===== src/rtl/div_softmax_pipe.sv =====
// Softmax normalisation divider: dividend / 2^(exp - BIAS), saturated to OUT_W bits,
// behind a 2-stage AXI-stream pipeline with backpressure and a sticky saturation counter.
module div_softmax_pipe #(
    parameter int DIV_W      = 24,
    parameter int EXP_W      = 8,
    parameter int OUT_W      = 16,
    parameter int BIAS       = 4,
    parameter int EXP_MIN    = -12,
    parameter int MAX_RSHIFT = 4,
    parameter int ROUND_EN   = 0,
    parameter int CNT_W      = 16
) (
    input  logic               aclk,
    input  logic               rst,
    input  logic               s_tvalid,
    output logic               s_tready,
    input  logic [EXP_W-1:0]   s_exp,
    input  logic [DIV_W-1:0]   s_dividend,
    input  logic               s_tlast,
    output logic               m_tvalid,
    input  logic               m_tready,
    output logic [OUT_W-1:0]   m_tdata,
    output logic               m_tlast,
    output logic               m_tsat,
    input  logic               clr_stats,
    output logic [CNT_W-1:0]   sat_cnt
);

    localparam int IW = DIV_W + BIAS - EXP_MIN;

    localparam logic signed [EXP_W:0] EMIN_S = (EXP_W+1)'(EXP_MIN);
    localparam logic signed [EXP_W:0] BIAS_S = (EXP_W+1)'(BIAS);
    localparam logic signed [EXP_W:0] MAXR_S = (EXP_W+1)'(MAX_RSHIFT);
    localparam logic signed [EXP_W:0] ZERO_S = '0;
    localparam logic [EXP_W:0]        ONE_U  = (EXP_W+1)'(1);

    logic               v1_q, v2_q;
    logic [IW-1:0]      d1_q;
    logic               last1_q;
    logic [OUT_W-1:0]   tdata_q;
    logic               tlast_q;
    logic               tsat_q;
    logic [CNT_W-1:0]   sat_cnt_q;

    logic               adv1, adv2;
    logic signed [EXP_W:0] exp_ext, e_eff;
    logic [EXP_W:0]     rsh, lsh;
    logic [IW-1:0]      div_ext, rnd, shift_d;
    logic               sat_d;
    logic [OUT_W-1:0]   tdata_d;
    logic [CNT_W-1:0]   sat_cnt_d;

    assign adv2     = !v2_q || m_tready;
    assign adv1     = !v1_q || adv2;
    assign s_tready = adv1;

    // Stage 1: clamp/bias the exponent and apply the shift; one of rsh/lsh is always zero.
    always_comb begin
        exp_ext = {s_exp[EXP_W-1], s_exp};
        e_eff   = (exp_ext <= EMIN_S) ? (EMIN_S - BIAS_S) : (exp_ext - BIAS_S);
        div_ext = IW'(s_dividend);
        rsh     = '0;
        lsh     = '0;
        if (e_eff > MAXR_S) begin
            rsh = MAXR_S;
        end else if (e_eff > ZERO_S) begin
            rsh = e_eff;
        end else begin
            lsh = -e_eff;
        end
        rnd = '0;
        if (ROUND_EN != 0 && rsh != '0) begin
            rnd = IW'(1) << (rsh - ONE_U);
        end
        shift_d = ((div_ext + rnd) >> rsh) << lsh;
    end

    // Stage 2: any bit above the output width means saturation.
    always_comb begin
        sat_d   = |d1_q[IW-1:OUT_W];
        tdata_d = sat_d ? {OUT_W{1'b1}} : d1_q[OUT_W-1:0];
    end

    always_comb begin
        sat_cnt_d = sat_cnt_q;
        if (clr_stats) begin
            sat_cnt_d = '0;
        end else if (m_tvalid && m_tready && m_tsat && !(&sat_cnt_q)) begin
            sat_cnt_d = sat_cnt_q + CNT_W'(1);
        end
    end

    always_ff @(posedge aclk) begin
        if (rst) begin
            v1_q      <= 1'b0;
            v2_q      <= 1'b0;
            d1_q      <= '0;
            last1_q   <= 1'b0;
            tdata_q   <= '0;
            tlast_q   <= 1'b0;
            tsat_q    <= 1'b0;
            sat_cnt_q <= '0;
        end else begin
            if (adv1) begin
                v1_q    <= s_tvalid;
                d1_q    <= shift_d;
                last1_q <= s_tlast;
            end
            if (adv2) begin
                v2_q    <= v1_q;
                tdata_q <= tdata_d;
                tlast_q <= last1_q;
                tsat_q  <= sat_d;
            end
            sat_cnt_q <= sat_cnt_d;
        end
    end

    assign m_tvalid = v2_q;
    assign m_tdata  = tdata_q;
    assign m_tlast  = tlast_q;
    assign m_tsat   = tsat_q;
    assign sat_cnt  = sat_cnt_q;

endmodule


===== config.mk =====
export PLATFORM = asap7
export DESIGN_NAME = div_softmax_pipe
export DESIGN_NICKNAME = d
export VERILOG_FILES = /design/src/rtl/div_softmax_pipe.sv
export SDC_FILE = /design/constraint.sdc
export NUM_CORES = 1
export LEC_CHECK = 0
export BUFFER_PORTS_ARGS = -buffer_cell BUFx4_ASAP7_75t_R
export CORE_ASPECT_RATIO = 0.6
export CORE_MARGIN = 0.5
export CORE_UTILIZATION = 45
export CORNER = WC
export CTS_CLUSTER_SIZE = 40
export DETAILED_ROUTE_END_ITERATION = 16
export GPL_TIMING_DRIVEN = 0
export MAX_ROUTING_LAYER = M5
export PLACE_DENSITY = 0.72
export SYNTH_ARGS = -nofsm -noshare
export SYNTH_HDL_FRONTEND = slang
export SYNTH_SLANG_ARGS = --single-unit

===== constraint.sdc =====
# times in ps, capacitances in fF
create_clock -name aclk -period 1270 [get_ports aclk]
set_input_delay 254 -clock aclk [delete_from_list [all_inputs] [get_ports aclk]]
set_output_delay 254 -clock aclk [all_outputs]
set_load 0.5 [all_outputs]

# After elaboration in Yosys (flattened, before gate mapping)
# Index checks and enable logic that the tools add are counted.
dict set report op_classes {
  add_sub_neg 3
  n_mul 0
  div_mod_pow 0
  order_cmp 3
  n_eq_ne 0
  shifts 2
  mux 6
  n_bitwise 0
  reduce_logical 11
}
# cell n
set op_table {}
lappend op_table {{2-to-1 mux 9 bit} 5}
lappend op_table {{left shift 40 x 9 -> 40 bit} 1}
lappend op_table {{>> shifter 24 x 9 -> 40 bit} 1}
lappend op_table {{OR reduction 24 bit} 1}
lappend op_table {{adder 16 x 1 -> 16 bit (second input constant)} 1}
lappend op_table {{2-to-1 mux 16 bit} 1}
lappend op_table {{AND reduction 16 bit} 1}
lappend op_table {{> comparator 9 x 1 -> 1 bit (second input constant)} 1}
lappend op_table {{> comparator 9 x 4 -> 1 bit (second input constant)} 1}
lappend op_table {{negation 9 bit} 1}
lappend op_table {{subtractor 8 x 4 -> 9 bit (second input constant)} 1}
lappend op_table {{<= comparator 8 x 5 -> 1 bit (second input constant)} 1}
lappend op_table {{logical AND 1 bit} 3}
lappend op_table {{zero test 1 bit} 3}
lappend op_table {{logical OR 1 bit} 2}
lappend op_table {{OR reduction 2 bit} 1}
dict set report totals {
  regBits 77
  latchBits 0
  ram_bits 0
  mem_bits_ro 0
  in_bits 38
  word_cells 33
  memories 0
}

# Logic depth before layout (Yosys ltp)
# Gate-level depths: netlist of the first run.
dict set report logic_depth {
  ltp_word 7
  depth_mapped 13
  depth_no_buf 9
}

# Least setup slack after synthesis of the first run
# OpenSTA, ideal clock, no wires.
dict set report synth_path {
  path_type {in2reg}
  from {input s_exp[2]}
  to {register d1_q[27]}
  arrival_time_ps 799.9
  required_time_ps 1242.7
  path_slack_ps 442.8
  path_stages 12
  n_path_buf 3
  path_cell_list {BUFx3 > OA211x2 > NAND2x1 > OAI21x1 > OA211x2 > BUFx6f > OA211x2 > AO221x1 > AO222x2 > OAI22x1 > AO32x1 > BUFx3}
}
dict set report synth_between {
  elab_chain_cells 7
  elab_cells_between_ends 12
}
# element line_no
set synth_rtl {}
lappend synth_rtl {{start, declared} 17} ;# input logic [EXP_W-1:0] s_exp,
lappend synth_rtl {{subtractor 8 x 4 -> 9 bit / <= comparator 8 x 5 -> 1 bit (equally long branches)} 60} ;# e_eff = (exp_ext <= EMIN_S) ? (EMIN_S - BIAS_S) : (exp_ext - BIAS_S);
lappend synth_rtl {{2-to-1 mux 9 bit *} 60}
lappend synth_rtl {{> comparator 9 x 1 -> 1 bit} 66} ;# end else if (e_eff > ZERO_S) begin
lappend synth_rtl {{2-to-1 mux 9 bit} 66}
lappend synth_rtl {{2-to-1 mux 9 bit} 64} ;# if (e_eff > MAXR_S) begin
lappend synth_rtl {{>> shifter 24 x 9 -> 40 bit} 75} ;# shift_d = ((div_ext + rnd) >> rsh) << lsh;
lappend synth_rtl {{left shift 40 x 9 -> 40 bit *} 75}
lappend synth_rtl {{end signal, assigned} 106} ;# d1_q <= shift_d;
lappend synth_rtl {{end, declared} 38} ;# logic [IW-1:0] d1_q;
# Mark *: on every way between the ends. The rest lies on a longest branch, timed or not.
# A chain may end at the register's enable or synchronous reset.

# Worst setup path after layout of the first run
dict set report layout_path {
  from {input m_tready}
  to {output s_tready}
}
dict set report layout_between {
  elab_chain_cells 2
}
# element line_no
set layout_rtl {}
lappend layout_rtl {{start, declared} 21} ;# input logic m_tready,
lappend layout_rtl {{logical OR 1 bit} 53} ;# assign adv2 = !v2_q || m_tready;
lappend layout_rtl {{logical OR 1 bit} 54} ;# assign adv1 = !v1_q || adv2;
lappend layout_rtl {{end, declared} 16} ;# output logic s_tready,
# No other way between the ends.

==> run_results.csv, run 1 <==
group,metric,value,unit
timing,setup_viol,0,
yosys,yosysMostFrequentCell,"INVx1",
cells_and_area,nets,964,
timing,rsz0062_at_grt,"no",
timing,final_hold_viol_count,0,
timing,max_freq,1.039,GHz
drt,vias_per_cell,9.354,
power_and_ir_drop,power,174.8,µW
cells_and_area,drive_above_1_share,39.03,%
clocking,clock_latency,94,ps
setup_path,critical-path-top-delay-family,"buffers and inverters",
setup_path,cp_slowest_stage_delay,77,ps
clocking,cts_tree,"built",
cells_and_area,area_growth,12.46,%
setup_path,start_kind,"primary input",
setup_path,crit_required,1016,ps
yosys,syn_area,99.57,µm²
clocking,cts_max_level,3,
drt,firstDrtPassIters,4,
power_and_ir_drop,leakagePower,1376,nW
timing,clock_skew,5.257,ps
drt,drtAntennaViolNets,0,
min_path,hp-class,"reg -> reg",
yosys,yosysTopAreaCellShare,22.55,%
floorplanning,fp.dieW,20.20,µm
cells_and_area,filler_cell_count,1222,
floorplanning,die-height,12.52,µm
timing,min_period,962.5,ps
yosys,ys_top_cells_by_count,"INVx1, DFFHQNx1, BUFx2",
setup_path,critPathMaxFanout,10,
cells_and_area,seqCellArea,22.45,µm²
timing,tns,0,ps
clocking,postCtsHoldBufs,0,
drt,vias,9485,
timing,worst_pin_slew,140.4,ps
yosys,synthFlopType,"DFFHQNx1",
floorplanning,initial_core_util,45.93,%
clocking,numCtsBuffers,9,
power_and_ir_drop,vdd_drop_max,0.001041,V
global_route,grt_pass1_wl,4.394,mm
run_status,status,"finished, final reports clean",
yosys,synth_top_cell_by_area,"DFFHQNx1",
setup_path,crit_buf_inv,6,
yosys,synthCells,843,
yosys,avgSynthCellArea,0.1181,µm²
cells_and_area,num_antenna_cells,0,
drt,routedWlPerCell,2.877,µm
setup_path,cp_slowest_cell,"BUFx2",
placed_design,place_congestion,0.7954,
placed_design,port_buffers,72,
drt,wl,2.917,mm
placed_design,post-place-cells,999,
setup_path,endpoint_kind,"primary output",
floorplanning,die-area,253.0,µm²
placed_design,dp_hpwl,2.334,mm
clocking,clock_sink_count,77,
clocking,post_cts.repair.setup_buffers,0,
timing,whs,85.64,ps
drt,wl_m2,1.163,mm
global_route,grt_pass1_vias,8175,
yosys,ys_seq_elements,77,
timing,slew_headroom,56.12,%
drt,drcViolationCount,0,
timing,finalCritPeriodShare,75.79,%
global_route,grt.overflow.total,0,
yosys,ys_warn_count,1,
setup_path,cp_common_cell,"BUFx2",
yosys,synth_area_leaders,"DFFHQNx1, AO21x1, AND2x2",
floorplanning,io_pins,74,
global_route,grt_max_degree,13,
power_and_ir_drop,cellPowerDensity,1561,mW/mm²
yosys,ys_seq_area_share,22.55,%
timing,maxSlewViolCount,0,
cells_and_area,postLayoutCoreUtil,51.65,%
cells_and_area,fin_cells,1014,
drt,wl_m3,1.054,mm
setup_path,crit_chain,"BUFx4 > OR2x2 > BUFx2 > NOR2x1 > INVx1 > BUFx2 > BUFx2 > BUFx4",
drt,drt_iter0_markers,284,
yosys,ys_types,39,
job,maxCapViolCount,0,
clocking,cts_resized,0,
setup_path,crit_type,"in -> out",
floorplanning,core,216.8,µm²
clocking,clockRootBuffer,"BUFx4",
floorplanning,num_rows,42,
global_route,track_usage,18.17,%
clocking,clk_pin_slew,20,ps
cells_and_area,multiInputGateArea,67.53,µm²
setup_path,cp.arrival,708,ps
yosys,async_reset_ff_share,0,%
clocking,cts_buffer_depth,2,
drt,wl_m4,659,µm
yosys,mappedNetlistNets,881,
[final cells by class]
class / count / area share [%]
buffer: 77 / 5.508
clock buffer: 13 / 2.201
clock inverter: 2 / 0.1302
inverter: 78 / 3.047
multi-input combinational: 611 / 60.31
sequential: 77 / 20.05
tap: 84 / 2.188
timing repair buffer: 72 / 6.563
[routing by layer]
metal,part of all wire [%],track usage [%],vias to the layer above
M4,23,8.787,108
M5,1.3,1.249,0
M6,0,-,0
M1,-,-,3355
M3,36,20.69,1124
M7,0,-,-
M2,40,38.19,4898
[power breakdown]
group | internal [mW] | switching (mW) | total (mW)
registers | 0.0619 | 0.00240 | 0.0645
logic | 0.0268 | 0.0307 | 0.0586
clock network | 0.0313 | 0.0204 | 0.0517
[stage by stage]
step | area (µm²) | setup WS (ps)
after floorplan | 99.57 | 442.8
after global placement | 109.4 | 321.3
after detailed placement | 109.4 | 316.6
after CTS | 112.0 | 316.9
after global routing | 112.0 | 293.7
final | 112.0 | 307.5
[state kept, by name, summed over array words and instances (netlist names)]
name      flops
m_tsat        1
v1_q          1
m_tdata      16
sat_cnt      16
m_tvalid      1
m_tlast       1
d1_q         40
last1_q       1
[final timing paths]
kind	from	end	slack [ps]	depth (start not counted)
worst min register to register	sat_cnt[15]	sat_cnt[15]	86	1
worst min-delay path	sat_cnt[15]	sat_cnt[15]	86	1
worst max register to register	m_tvalid	d1_q[29]	695	9
worst max-delay path	m_tready	s_tready	308	8
[cell usage in the layout (no fill, tap or decap), types with 11 or more instances in the layout]
cell type / netlist / final
AND2x2: 54 / 54
AND3x1: 32 / 32
AND4x1: 13 / 13
AO21x1: 60 / 60
AO221x1: 30 / 30
AO22x1: 11 / 11
AO32x1: 18 / 18
AOI211x1: 12 / 12
BUFx10: 0 / 11
BUFx2: 61 / 61
BUFx4: 0 / 73
DFFHQNx1: 77 / 77
INVx1: 78 / 78
NAND2x1: 36 / 36
NOR2x1: 27 / 27
OA211x2: 37 / 37
OA21x2: 35 / 35
OA22x2: 20 / 20
OAI21x1: 29 / 29
OAI22x1: 29 / 29
OR2x2: 26 / 26
OR3x1: 42 / 42
OR4x1: 22 / 22
OR5x1: 16 / 16
[cell families after synthesis]
logic type / synth area share (%)
AOI/OAI and AO/OA: 40.62
and+or+nand+nor: 26.40
buffers and inverters: 9.621
DFF: 22.55
xor gates and xnor gates: 0.8054
No activity file was read; power rests on OpenSTA's default activity.
==> run 2: changes to the inputs <==
--- a/config.mk
+++ b/config.mk
@@ -14,7 +14,7 @@
 export DETAILED_ROUTE_END_ITERATION = 16
 export GPL_TIMING_DRIVEN = 0
 export MAX_ROUTING_LAYER = M5
-export PLACE_DENSITY = 0.72
+export PLACE_DENSITY = 0.75
 export SYNTH_ARGS = -nofsm -noshare
 export SYNTH_HDL_FRONTEND = slang
 export SYNTH_SLANG_ARGS = --single-unit
==> constraint.sdc (replaced) <==
# times in ps, capacitances in fF
create_clock -name aclk -period 840 [get_ports aclk]
set_input_delay 168 -clock aclk [delete_from_list [all_inputs] [get_ports aclk]]
set_output_delay 168 -clock aclk [all_outputs]
set_load 0.5 [all_outputs]
==> run_results.csv, run 2 (synthesis gave the netlist of run 1 again) <==
group,metric,value,unit
placed_design,dp_slack,-2.764,ps
power_and_ir_drop,cellPowerDensity,2562,mW/mm²
floorplanning,io_pins,74,
floorplanning,core,216.8,µm²
setup_path,worst-r2r-cell-count,9,
setup_path,crit_type,"in -> out",
placed_design,port_buffers,72,
clocking,postCtsHoldBufs,0,
clocking,clockRootBuffer,"BUFx4",
cells_and_area,post-route-cell-area,113.0,µm²
floorplanning,die-height,12.52,µm
clocking,cts_resized,0,
drt,firstDrtPassIters,4,
global_route,grt_max_degree,14,
clocking,cts_tree,"built",
setup_path,r2r_slack,255,ps
cells_and_area,layout_commonest_cell,"INVx1",
timing,worst_slack,48.66,ps
power_and_ir_drop,power,289.6,µW
timing,setup_viol,0,
clocking,post_cts.repair.setup_buffers,0,
cells_and_area,largest_register_ffs,40,
run_status,status,"finished, final reports clean",
timing,final_hold_viol_count,0,
power_and_ir_drop,vdd_drop_max,0.002184,V
setup_path,critPathLaunch,"m_tready",
timing,slew_headroom,54.87,%
cells_and_area,layout_common_cells,"INVx1, DFFHQNx1, BUFx4, BUFx2, AO21x1",
drt,vias,9526,
floorplanning,die-area,253.0,µm²
timing,whs,85.69,ps
timing,finalCritPeriodShare,94.21,%
setup_path,r2r_start,"m_tvalid",
floorplanning,fp.dieW,20.20,µm
drt,vias_per_cell,9.385,
drt,drtAntennaViolNets,0,
drt,wl,2.911,mm
job,maxCapViolCount,0,
global_route,grt.overflow.total,0,
cells_and_area,num_antenna_cells,0,
setup_path,endpoint_kind,"primary output",
clocking,cts_buffer_depth,2,
placed_design,dp_hpwl,2.301,mm
setup_path,cp.arrival,623,ps
timing,tns,0,ps
min_path,min_path_cells,1,
drt,drt_iter0_markers,260,
cells_and_area,regMostFlops,"d1_q",
setup_path,crit_required,672,ps
timing,rsz0062_at_grt,"no",
setup_path,start_kind,"primary input",
placed_design,place_congestion,0.8118,
floorplanning,initial_core_util,45.93,%
cells_and_area,area_growth,13.50,%
min_path,min-delay-start,"sat_cnt[15]",
placed_design,placedInstanceArea,109.4,µm²
drt,routedWlPerCell,2.868,µm
global_route,grt_pass1_vias,7916,
power_and_ir_drop,leakagePower,1400,nW
drt,drcViolationCount,0,
timing,clock_skew,6.393,ps
timing,max_freq,1.264,GHz
setup_path,critPathMaxFanout,10,
cells_and_area,drive_above_1_share,39.10,%
cells_and_area,nets,964,
timing,maxSlewViolCount,0,
min_path,hp-class,"reg -> reg",
clocking,clk_pin_slew,20,ps
clocking,cts_max_level,3,
clocking,numCtsBuffers,9,
cells_and_area,postLayoutCoreUtil,52.13,%
timing,min_period,791.3,ps
timing,worst_pin_slew,144.4,ps
floorplanning,num_rows,42,
clocking,clock_sink_count,77,
cells_and_area,fin_cells,1015,
placed_design,post-place-cells,999,
clocking,clock_latency,95,ps
global_route,grt_pass1_wl,4.316,mm
global_route,track_usage,17.78,%
-- run 2: cell count changes in the layout (fill, tap and decap cells not counted) --
cell | previous run | this run
BUFx24 | 0 | 3
INVx3 | 2 | 1
BUFx10 | 11 | 10
-- run 2: per-layer routing --
layer	up-vias	global-route usage, %	routed length [µm]
M7	-	-	0
M6	0	-	0
M5	0	0.9111	44
M4	105	9.034	647
M3	1141	20.67	1067
M2	4924	36.75	1152
M1	3356	-	-
-- run 2: final timing paths --
kind                                     to
worst max-delay path               s_tready
worst min-delay path            sat_cnt[15]
worst max register to register     d1_q[29]
worst min register to register  sat_cnt[15]
-- run 2: critical path, stage by stage --
cell and delay, ps:
BUFx4 31, OR2x2 28, BUFx2 53, NOR2x1 59, INVx1 75, BUFx2 76, BUFx2 73, BUFx4 56
-- run 2: area by class of cell --
type,instances,area (µm²)
fillers,1106,103.8
multi-input cells,611,67.53
flip-flops and latches,77,22.45
repair buffers,72,7.348
plain buffers,77,6.167
clock buffers,15,3.572
inverters,78,3.412
well taps,84,2.449
clock inverters,1,0.07290
-- run 2: report_power, final --
group	switching [mW]	internal, mW	total, mW
combinational	0.0466	0.0405	0.0883
sequential	0.00366	0.0935	0.0973
clock	0.0328	0.0710	0.104
